--- src/rtl/interp_mv_pkg.sv ---
// Shared constants, FSM state type and MV saturation helper for the
// fractional-refinement MV generator.
package interp_mv_pkg;

  localparam int unsigned MV_W = 19;

  typedef enum logic [1:0] {
    StIdle,
    StLoad,
    StIssue,
    StFin
  } mv_state_e;

  // Clamp a signed MV_W+1-bit sum into the signed MV_W range; never wraps.
  function automatic logic [MV_W-1:0] sat_mv(input logic [MV_W:0] sum);
    logic [MV_W-1:0] res;
    if (sum[MV_W] != sum[MV_W-1]) begin
      res = sum[MV_W] ? {1'b1, {(MV_W-1){1'b0}}} : {1'b0, {(MV_W-1){1'b1}}};
    end else begin
      res = sum[MV_W-1:0];
    end
    return res;
  endfunction

endpackage

--- src/rtl/mv_offset_counter.sv ---
// Raster dx/dy offset counter over [-Range, +Range]^2 with grid index and last flag.
// With MV_GEN_SKIP_CENTER_EN defined, the (0,0) point is stepped over but still indexed.
module mv_offset_counter #(
  parameter int unsigned Range = 2,
  parameter int unsigned IdxW  = 5,
  parameter int unsigned OffW  = 3
) (
  input  logic                   i_clk,
  input  logic                   i_rst,
  input  logic                   i_init,
  input  logic                   i_advance,
  output logic signed [OffW-1:0] o_dx,
  output logic signed [OffW-1:0] o_dy,
  output logic [IdxW-1:0]        o_idx,
  output logic                   o_last
);

  localparam logic signed [OffW-1:0] OffMax = OffW'(Range);
  localparam logic signed [OffW-1:0] OffMin = -OffMax;
  localparam logic signed [OffW-1:0] OffOne = OffW'(1);

  logic signed [OffW-1:0] r_dx;
  logic signed [OffW-1:0] r_dy;
  logic [IdxW-1:0]        r_idx;
  logic signed [OffW-1:0] w_step_dx;
  logic signed [OffW-1:0] w_step_dy;
  logic signed [OffW-1:0] w_next_dx;
  logic [IdxW-1:0]        w_idx_inc;
  logic                   w_row_end;
  logic                   w_skip;

  always_comb begin
    w_row_end = (r_dx == OffMax);
    w_step_dx = w_row_end ? OffMin : r_dx + OffOne;
    w_step_dy = w_row_end ? r_dy + OffOne : r_dy;
`ifdef MV_GEN_SKIP_CENTER_EN
    w_skip = (w_step_dx == '0) && (w_step_dy == '0);
`else
    w_skip = 1'b0;
`endif
    // The center never sits at a row end, so stepping over it is one more dx step.
    w_next_dx = w_skip ? w_step_dx + OffOne : w_step_dx;
    w_idx_inc = w_skip ? IdxW'(2) : IdxW'(1);
  end

  always_ff @(posedge i_clk) begin
    if (i_rst) begin
      r_dx  <= '0;
      r_dy  <= '0;
      r_idx <= '0;
    end else if (i_init) begin
      r_dx  <= OffMin;
      r_dy  <= OffMin;
      r_idx <= '0;
    end else if (i_advance) begin
      r_dx  <= w_next_dx;
      r_dy  <= w_step_dy;
      r_idx <= r_idx + w_idx_inc;
    end
  end

  assign o_dx   = r_dx;
  assign o_dy   = r_dy;
  assign o_idx  = r_idx;
  assign o_last = (r_dx == OffMax) && (r_dy == OffMax);

endmodule

--- src/rtl/mv_gen_ctrl.sv ---
// Candidate MV sequencer: walks the offset grid around a base MV and hands each
// candidate to the interpolator by valid/ready. MV_GEN_SKIP_CENTER_EN omits (0,0).
module mv_gen_ctrl
  import interp_mv_pkg::*;
#(
  parameter int unsigned Range = 2,
  parameter int unsigned IdxW  = 5
) (
  input  logic                   i_clk,
  input  logic                   i_rst_sync,
  input  logic                   i_start,
  input  logic                   i_abort,
  input  logic signed [MV_W-1:0] i_base_mv_x,
  input  logic signed [MV_W-1:0] i_base_mv_y,
  input  logic                   i_mv_ready,
  output logic                   o_mv_x_we,
  output logic                   o_mv_y_we,
  output logic signed [MV_W-1:0] o_mv_x,
  output logic signed [MV_W-1:0] o_mv_y,
  output logic                   o_mv_valid,
  output logic [IdxW-1:0]        o_cand_idx,
  output logic                   o_busy,
  output logic                   o_done
);

  localparam int unsigned OffW = $clog2(Range + 1) + 1;

  mv_state_e              r_state;
  mv_state_e              w_state_d;
  logic [MV_W-1:0]        r_base_x;
  logic [MV_W-1:0]        r_base_y;
  logic signed [OffW-1:0] w_dx;
  logic signed [OffW-1:0] w_dy;
  logic                   w_last;
  logic                   w_init;
  logic                   w_advance;
  logic [MV_W:0]          w_sum_x;
  logic [MV_W:0]          w_sum_y;

  assign w_init    = (r_state == StIdle) && i_start && !i_abort;
  // An aborted handshake still completes on the bus but never moves the raster.
  assign w_advance = (r_state == StIssue) && i_mv_ready && !i_abort && !w_last;

  mv_offset_counter #(
    .Range (Range),
    .IdxW  (IdxW),
    .OffW  (OffW)
  ) u_offset_counter (
    .i_clk     (i_clk),
    .i_rst     (i_rst_sync),
    .i_init    (w_init),
    .i_advance (w_advance),
    .o_dx      (w_dx),
    .o_dy      (w_dy),
    .o_idx     (o_cand_idx),
    .o_last    (w_last)
  );

  always_ff @(posedge i_clk) begin
    if (i_rst_sync) begin
      r_state  <= StIdle;
      r_base_x <= '0;
      r_base_y <= '0;
    end else begin
      r_state <= w_state_d;
      if (w_init) begin
        r_base_x <= i_base_mv_x;
        r_base_y <= i_base_mv_y;
      end
    end
  end

  always_comb begin
    w_state_d = r_state;
    unique case (r_state)
      StIdle:  if (w_init) w_state_d = StLoad;
      StLoad:  w_state_d = i_abort ? StIdle : StIssue;
      StIssue: begin
        if (i_abort) begin
          w_state_d = StIdle;
        end else if (i_mv_ready) begin
          w_state_d = w_last ? StFin : StLoad;
        end
      end
      StFin:   w_state_d = StIdle;
      default: w_state_d = StIdle;
    endcase
  end

  // Sums are formed one bit wider so saturation can see the overflow.
  assign w_sum_x = {r_base_x[MV_W-1], r_base_x} + {{(MV_W+1-OffW){w_dx[OffW-1]}}, w_dx};
  assign w_sum_y = {r_base_y[MV_W-1], r_base_y} + {{(MV_W+1-OffW){w_dy[OffW-1]}}, w_dy};

  assign o_mv_x     = sat_mv(w_sum_x);
  assign o_mv_y     = sat_mv(w_sum_y);
  assign o_mv_x_we  = (r_state == StLoad);
  assign o_mv_y_we  = (r_state == StLoad);
  assign o_mv_valid = (r_state == StIssue);
  assign o_busy     = (r_state != StIdle);
  assign o_done     = (r_state == StFin);

endmodule

--- config.mk ---
export PLATFORM = ihp-sg13g2
export DESIGN_NAME = mv_gen_ctrl
export DESIGN_NICKNAME = d
export VERILOG_FILES = /design/src/rtl/interp_mv_pkg.sv /design/src/rtl/mv_offset_counter.sv /design/src/rtl/mv_gen_ctrl.sv
export SDC_FILE = /design/constraint.sdc
export NUM_CORES = 1
export LEC_CHECK = 0
export BUFFER_PORTS_ARGS = -buffer_cell sg13g2_buf_1
export CAP_MARGIN = 20
export CORE_AREA = 24 24 149 152
export CTS_BUF_LIST = sg13g2_buf_8
export DETAILED_ROUTE_END_ITERATION = 10
export DIE_AREA = 0 0 173 176
export PLACE_DENSITY = 0.77
export RECOVER_POWER = 100
export REMOVE_ABC_BUFFERS = 1
export SLEW_MARGIN = 20
export SYNTH_ARGS = -nofsm -noshare
export SYNTH_HDL_FRONTEND = slang
export SYNTH_HIERARCHICAL = 1
export SYNTH_SLANG_ARGS = --single-unit
--- constraint.sdc ---
create_clock -name i_clk -period 3.05 [get_ports i_clk]
set_input_delay 0.4575 -clock i_clk [delete_from_list [all_inputs] [get_ports i_clk]]
set_output_delay 0.4575 -clock i_clk [all_outputs]
set_load 0.02 [all_outputs]
; ---- After elaboration in Yosys (flattened, before gate mapping)
; Cells that the tools add are included.
; Widths: inputs -> output; s select.
[classes]
add_sub_neg = 5
n_eq_ne = 9
muxes = 16
n_reduce_logical = 16
[op_table]
columns = op, count
row1 = $mux 19, 4
row2 = $add 19x3->20, 2
row3 = $mux 3, 6
row4 = $mux 2, 5
row5 = $pmux 2 s4, 1
row6 = $add 3x2->3 const B, 2
row7 = $eq 3x3->1 const B, 2
row8 = $logic_and 1x1->1, 6
row9 = $reduce_and 2->1, 3
row10 = $reduce_bool 2->1, 3
row11 = $add 5x1->5 const B, 1
row12 = $eq 2x2->1 const B, 2
row13 = $ne 3x3->1 const B, 1
row14 = $eq 2x1->1 const B, 1
row15 = $logic_not 1->1, 2
row16 = $logic_not 2->1, 1
row17 = $ne 1x1->1, 2
row18 = $ne 2x1->1 const B, 1
row19 = $reduce_or 2->1, 1
[word_totals]
reg_bits = 51
inputBits = 43
out_inout_bits = 48

; ---- Depth between registers and ports, before layout
; Gate-level depths: netlist of run 1.
[depth]
depth_word = 6
ltp_mapped = 11

; ---- Modules after synthesis
; The synthesis of run 1 kept the hierarchy.
[by_module_without_submodules]
columns = mod, instances, cells_each, area_per_inst_um2, seq_area_each_um2
row1 = mv_gen_ctrl, 1, 594, 7279.0, 1959.6
row2 = mv_offset_counter, 1, 63, 1050.5, 538.9

; ---- Least setup slack after synthesis of run 1
; No wires, ideal clock.
[synth_path]
path_kind = flip-flop to output port
start = register r_base_y[5]
end = output port o_mv_y[3]
arrival_time_ns = 1.521
required_time_ns = 2.592
setup_slack_ns = 1.071
stages_incl_launch_ff = 11
path_cell_list = dfrbpq_1 -> buf_16 -> nor4_2 -> a22oi_1 -> or3_1 -> buf_4 -> or2_1 -> o21ai_1 -> buf_8 -> o21ai_1 -> a221oi_1
[synth_via]
elab_chain_cells = 3
word_cells_on_any_way = 4
[synth_rtl]
columns = element, line_no
row1 = from (decl), mv_gen_ctrl.sv:31  ; logic [MV_W-1:0] r_base_y;
row2 = from (signal assigned), mv_gen_ctrl.sv:68  ; r_base_y <= i_base_mv_y;
row3 = $add 19x3->20 *, mv_gen_ctrl.sv:92  ; assign w_sum_y = {r_base_y[MV_W-1], r_base_y} + {{(MV_W+1-OffW){w_dy[OffW-1]}}, w_dy};
row4 = $mux 19 / $ne 1x1->1 (equally long branches), "interp_mv_pkg.sv:18, interp_mv_pkg.sv:17"
row5 = $mux 19 *, interp_mv_pkg.sv:17  ; if (sum[MV_W] != sum[MV_W-1]) begin
row6 = to (decl), mv_gen_ctrl.sv:19  ; output logic signed [MV_W-1:0] o_mv_y,
; Every way passes the cells marked *; elsewhere a longest branch is shown, timed or not.

; ---- Final worst setup path of run 1
[layout_path]
start = register u_offset_counter.r_dy[1], in the netlist u_offset_counter/o_dy[1]
end = output port o_mv_y[13]
[layout_via]
elab_chain_cells = 3
word_cells_on_any_way = 4
[layout_rtl]
columns = element, line_no
row1 = from (decl), mv_offset_counter.sv:23  ; logic signed [OffW-1:0] r_dy;
row2 = from (signal assigned), mv_offset_counter.sv:53  ; r_dy <= OffMin;
row3 = from (signal assigned), mv_offset_counter.sv:57  ; r_dy <= w_step_dy;
row4 = $add 19x3->20 *, mv_gen_ctrl.sv:92
row5 = $mux 19 / $ne 1x1->1 (equally long branches), "interp_mv_pkg.sv:18, interp_mv_pkg.sv:17"
row6 = $mux 19 *, interp_mv_pkg.sv:17
; Marks and branches as above.

==> impl_metrics.ini, run 1 <==
[routing]
drt_pass1_iterations = 4
dr.first_iter.drc_count = 297
drc = 0
drt-total-wl_um = 18100
vias_per_cell = 6.08
metal4_wirelength_um = 843
dr_wl_metal3_um = 7480
wl_per_cell_um = 22.9
ant_nets = 0
dr_total_vias = 4802
wl_metal2_um = 9780

[cts]
cts_buffers = 9
cts.clk_slew.worst_paths_ps = 30
cts.sinks = 51
clk_root_buffer_cell = buf_8
clk_latency_ps = 180
clockBufferDepth = 2
htreeDepth = 3
cts_setup_buffers = 0
hold_buffers = 0
cts_tree = built
cts_resized = 0

[critical_path]
cp.arrival_ps = 2270
crit_path_max_fanout = 6
crit_chain = buf_1, a22oi_1, nor4_1, and4_1, o21ai_1, nand3b_1, mux2_1, nor4_1, buf_1
crit_end = o_mv_y[13]
reg2reg_depth = 8
r2r_end = u_offset_counter/o_dy[1]$_SDFFE_PP0P_
slowest_stage = nor4_1
required_ps = 2590
rr_startpoint = u_offset_counter/o_dx[2]$_SDFFE_PP0P_
critPathKind = reg -> out
end_kind = primary output
crit_path_start_kind = flop
cpPeakStageDelay_ps = 490
ff2ff_setup_slack_ps = 1420
startpoint = u_offset_counter/o_dy[1]$_SDFFE_PP0P_

[cells_and_area]
drive_gt1_share_pct = 2.28
area_growth_pct = 9.87
nets = 830
antenna_cells = 0

[sta]
setup_viol = 0
post-route-min-period_ps = 2730
fmax_ghz = 0.366
finClkSkew_ps = 3.35
tns_ps = 0
drv_fanout = 0
finalHoldViolCount = 0
grt_setup_unrepaired = false
fin_crit_sh_pct = 89.5
maxSlewViolCount = 0
slew_headroom_pct = 78.6
worst_slew_pin_slew_ps = 538

[yosys]
yosys_warnings = 4
synth_top_area_cell = dfrbpq_1
syn_avg_cell_area_um2 = 12.7
yosysTopAreaCellShare_pct = 30.0
synth.yosys.seq_area_share_pct = 30.0
synth_ff_type = dfrbpq_1
synthDistinctLibCells = 39
yosys-top-cells-area = dfrbpq_1 30%, nand2_1 9.2%, a21oi_1 8.5%
syn_area_um2 = 8330
syn-instance-count = 657
ys_seq_elements = 51
yosys-top-cells-count = 106 x nand2_1, 78 x a21oi_1, 51 x dfrbpq_1, 51 x nor2_1, 46 x o21ai_1
yosysMostFrequentCell = nand2_1

[die]
core_area_um2 = 15600
fp.dieW_um = 173
start_util_pct = 53.5
taps = 0
row_count = 33
boundaryPins = 91
fp.dieH_um = 176
die_area_um2 = 30400

[placement]
dp_hpwl_um = 14900
io_buffers = 90
gp_congestion = 0.512

[grt]
grt_max_degree = 9
grt_first_pass_wirelength_um = 29100
antenna_found_initial = 0
grt_overflow = 0
first_global_vias = 4632
gr-usage-all-layers_pct = 7.94

[pwr]
irDropWorstVdd_mv = 3.15
cellLeakagePower_nw = 423
power_density_nw_per_um2 = 177
power_w = 0.00162

[job]
maxCapViolCount = 0

[worst_hold_path]
hp-class = reg -> reg

[status]
status = complete, no violations
cell usage in the layout (no fill, tap or decap), types with 9 or more instances in the layout:
cell type	count
nand2b_1	13
or3_1	9
nor2b_1	11
xnor2_1	22
nor2_1	51
tiehi	51
buf_8	9
mux2_1	9
or2_1	16
nand3_1	24
nand4_1	10
o21ai_1	46
nand2_1	106
nor3_1	22
a22oi_1	11
and2_1	15
dfrbpq_1	51
inv_1	30
a221oi_1	9
a21oi_1	78
nor4_1	18
buf_1	135
a21o_1	11
registers in the layout, summed over array words and instances, names as in the netlist:
signal,flops
u_offset_counter/o_dx,3
u_offset_counter/o_idx,5
r_base_y,19
u_offset_counter/o_dy,3
r_base_x,19
r_state,2
metal layers:
layer	track usage, %	share of wire (%)	vias up
Metal1	-	-	2492
Metal2	21.2	54	2130
Metal3	11.5	41	178
Metal4	0.190	4.7	2
Metal5	0	0	-
layout make-up:
cell class	instances	area, um2
fillers	940	6420
multi-input cells	513	4920
flip-flops and latches	51	2500
repair buffers	135	980
tie cells	51	370
clock buffers	9	212
inverters	26	143
clock inverters	5	27.2
how the worst min path moves through the flow:
stage                              startpoint                        end  slack [ps]  cells after the start
floorplan           r_base_x[13]$_SDFFE_PP0P_  r_base_x[13]$_SDFFE_PP0P_         300                      2
global placement     r_base_x[5]$_SDFFE_PP0P_   r_base_x[5]$_SDFFE_PP0P_         290                      2
detailed placement   r_base_x[5]$_SDFFE_PP0P_   r_base_x[5]$_SDFFE_PP0P_         300                      2
CTS                  r_base_x[5]$_SDFFE_PP0P_   r_base_x[5]$_SDFFE_PP0P_         310                      2
global route         r_base_x[5]$_SDFFE_PP0P_   r_base_x[5]$_SDFFE_PP0P_         320                      2
finish               r_base_x[5]$_SDFFE_PP0P_   r_base_x[5]$_SDFFE_PP0P_         300                      2
worst max-delay path, delay by kind of cell (launching register included):
family	cells	cell delay, ps
AOI/OAI and AO/OA	2	280
buffers and inverters	2	310
DFF	1	240
muxes	1	170
and+or+nand+nor	4	1090
through the flow:
stage | utilization, % | std cells | area [um2] | hold slack (ps) | setup WS (ps)
after floorplan | - | 641 | 7970 | 300 | 867
after global placement | 57.5 | 776 | 8950 | 287 | 796
after detailed placement | 57.5 | 776 | 8950 | 297 | 710
after CTS | 59.1 | 790 | 9190 | 305 | 494
after global routing | 58.8 | 790 | 9150 | 324 | 164
final | 58.8 | 790 | 9150 | 303 | 319
logic make-up after synthesis:
| family | count (synthesis) | synth area share (%) |
|---|---|---|
| AO/OA/AOI/OAI | 156 | 18.4 |
| XOR/XNOR | 29 | 5.05 |
| buffers and inverters | 91 | 10.3 |
| flip-flops | 51 | 30.0 |
| multiplexers | 9 | 1.96 |
| other | 2 | 0.174 |
| AND/OR/NAND/NOR | 319 | 34.2 |
power by group:
group | switching [W] | internal (W) | total, W
clock | 0.000178 | 0.000222 | 0.000400
sequential | 0.0000224 | 0.000937 | 0.000959
combinational | 0.000166 | 0.0000941 | 0.000260
total | 0.000366 | 0.00125 | 0.00162
(Power assumes the default switching activity.)
==> inputs of run 2 (changes only) <==
Settings changed: CORE_AREA 24 24 149 152 to 24 24 142 145, DIE_AREA 0 0 173 176 to 0 0 166 169, PLACE_DENSITY 0.77 to 0.79, SYNTH_HIERARCHICAL 1 to unset.
==> run 2 against run 1 <==
Against the previous run: sequential power grew 0.4%; power shrank 0.65%; non-clock buffer count shrank 14; worst hold slack gained 23 ps; first-iteration DRC count shrank 15%; count of clock-buffer cells in the layout is the same; critical path depth shrank 2; register-to-register slack gained 180 ps; largest power group unchanged.
==> impl_metrics.ini, run 2 <==
[status]
status = complete, no violations

[sta]
finalHoldViolCount = 0
holdWs_ps = 326
tns_ps = 0
worst_slew_pin_slew_ps = 622
fmax_ghz = 0.394
finClkSkew_ps = 2.73
grt_setup_unrepaired = false
setup_viol = 0
slew_headroom_pct = 75.2
maxSlewViolCount = 0
drv_fanout = 0
fin_crit_sh_pct = 83.2
post-route-min-period_ps = 2540

[cells_and_area]
final_area_um2 = 8200
antenna_cells = 0
nets = 720
multi_input_area_um2 = 4140
instances_no_fill = 680
regArea_um2 = 2500
n_fill_cell = 777
final_common_cell = buf_1
drive_gt1_share_pct = 1.91
layout_common_cells = 121 x buf_1, 101 x nand2_1, 52 x a21oi_1, 51 x dfrbpq_1, 51 x tiehi
area_growth_pct = 8.90

[routing]
vias_per_cell = 5.95
dr_total_vias = 4049
drc = 0
wl_per_cell_um = 23.2
drt-total-wl_um = 15800
drt_pass1_iterations = 5
dr.first_iter.drc_count = 253
ant_nets = 0

[yosys]
ys_seq_elements = 51
synthDistinctLibCells = 37
yosysTopAreaCellShare_pct = 33.2
yosys-top-cells-count = 100 x nand2_1, 52 x a21oi_1, 51 x dfrbpq_1, 40 x nor2_1, 34 x o21ai_1
yosys_warnings = 1
yosys-top-cells-area = dfrbpq_1 33%, nand2_1 9.6%, a21oi_1 6.3%
synth_ff_type = dfrbpq_1
syn-instance-count = 557
synth.yosys.seq_area_share_pct = 33.2
syn_avg_cell_area_um2 = 13.5
yosysMostFrequentCell = nand2_1
synth_top_area_cell = dfrbpq_1
syn_area_um2 = 7530

[critical_path]
rr_startpoint = r_state[1]$_SDFFE_PP0P_
crit_path_max_fanout = 8
critPathKind = reg -> out
required_ps = 2590
cp.arrival_ps = 2080
crit_path_start_kind = flop
ff2ff_setup_slack_ps = 1600
end_kind = primary output
startpoint = u_offset_counter.o_dx[1]$_SDFFE_PP0P_

[die]
row_count = 31
fp.dieH_um = 169
taps = 0
start_util_pct = 54.6
boundaryPins = 91
core_area_um2 = 13800
die_area_um2 = 28100
fp.dieW_um = 166

[pwr]
irDropWorstVdd_mv = 4.91
power_density_nw_per_um2 = 196
combPwrFrac_pct = 15.7
p_sw_share_pct = 21.8
power_w = 0.00161
clock_power_share_pct = 24.4
cellLeakagePower_nw = 377
power_switching_w = 0.000351
sequentialPowerShare_pct = 59.8
internal-power_w = 0.00126

[cts]
cts_resized = 0
cts_tree = built
clockBufferDepth = 2
hold_buffers = 0
cts_setup_buffers = 0
clk_latency_ps = 180
htreeDepth = 3
cts.sinks = 51
clk_root_buffer_cell = buf_8
cts.clk_slew.worst_paths_ps = 30
cts_buffers = 9

[grt]
first_global_vias = 3897
grt_max_degree = 9
antenna_found_initial = 0
gr-usage-all-layers_pct = 7.57
grt_first_pass_wirelength_um = 25100
grt_overflow = 0

[job]
maxCapViolCount = 0

[worst_hold_path]
hold_path_startpoint = r_base_x[17]$_SDFFE_PP0P_
hp-class = reg -> reg

[placement]
placed_area_um2 = 8000
gp_congestion = 0.506
io_buffers = 90
dp_hpwl_um = 13000
dp.cells = 666
==> run 2: cell types whose count changed in the layout (fill, tap and decap cells not counted), sizes merged, moves of 12 or more <==
cell,previous run,this run
a21oi,79,52
buf,144,130
inv,31,17
xor2,7,20
nor2,53,41
o21ai,46,34
==> run 2: cell families (layout without fill, tap and decap cells) <==
kind of cell | after synthesis | in the layout | share of synthesized area [%]
compound gates | 106 | 106 | 13.5
simple gates | 281 | 281 | 33.2
other cells | 1 | 51 | 0.0964
buf+inv | 74 | 147 | 11.1
mux | 9 | 9 | 2.17
xor+xnor | 35 | 35 | 6.75
flops | 51 | 51 | 33.2
==> run 2: final timing paths <==
kind,endpoint,depth (start not counted)
worst min register to register,r_base_x[17]$_SDFFE_PP0P_,2
worst max register to register,r_base_y[2]$_SDFFE_PP0P_,6
worst max-delay path,o_mv_x[7],7
worst min-delay path,r_base_x[17]$_SDFFE_PP0P_,2
==> run 2: stage by stage <==
stage	setup slack, ps	utilization, %
floorplan	1030	-
global placement	969	58.1
detailed placement	935	58.1
CTS	719	59.8
global route	248	59.5
finish	513	59.5
==> run 2: metal layers <==
layer / share of wire [%] / track usage (%) / routed length (um)
Metal5: 0 / 0 / 0
Metal4: 4.9 / 0.0960 / 771
Metal3: 40 / 10.7 / 6340
Metal2: 55 / 20.7 / 8690
==> run 2: critical path, stage by stage (launching register included) <==
cell	delay (ps)
dfrbpq_1	260
a22oi_1	190
nor4_1	510
and4_1	360
nand3_1	160
buf_1	180
o21ai_1	90
buf_1	160
==> run 2: layout make-up <==
type / count / area share [%]
Clock buffer: 9 / 2.59
Clock inverter: 5 / 0.332
Inverter: 12 / 0.797
Multi-Input combinational cell: 431 / 50.6
Sequential cell: 51 / 30.5
Tie cell: 51 / 4.52
Timing Repair Buffer: 121 / 10.7
==> run 2: power groups by stage <==
stage | sequential [W] | clock, W | combinational [W]
after floorplan | 0.000968 | 0 | 0.000167
after global placement | 0.000970 | 0 | 0.000249
after detailed placement | 0.000971 | 0 | 0.000256
after CTS | 0.000962 | 0.000404 | 0.000257
after global routing | 0.000966 | 0.000431 | 0.000282
final | 0.000963 | 0.000393 | 0.000253
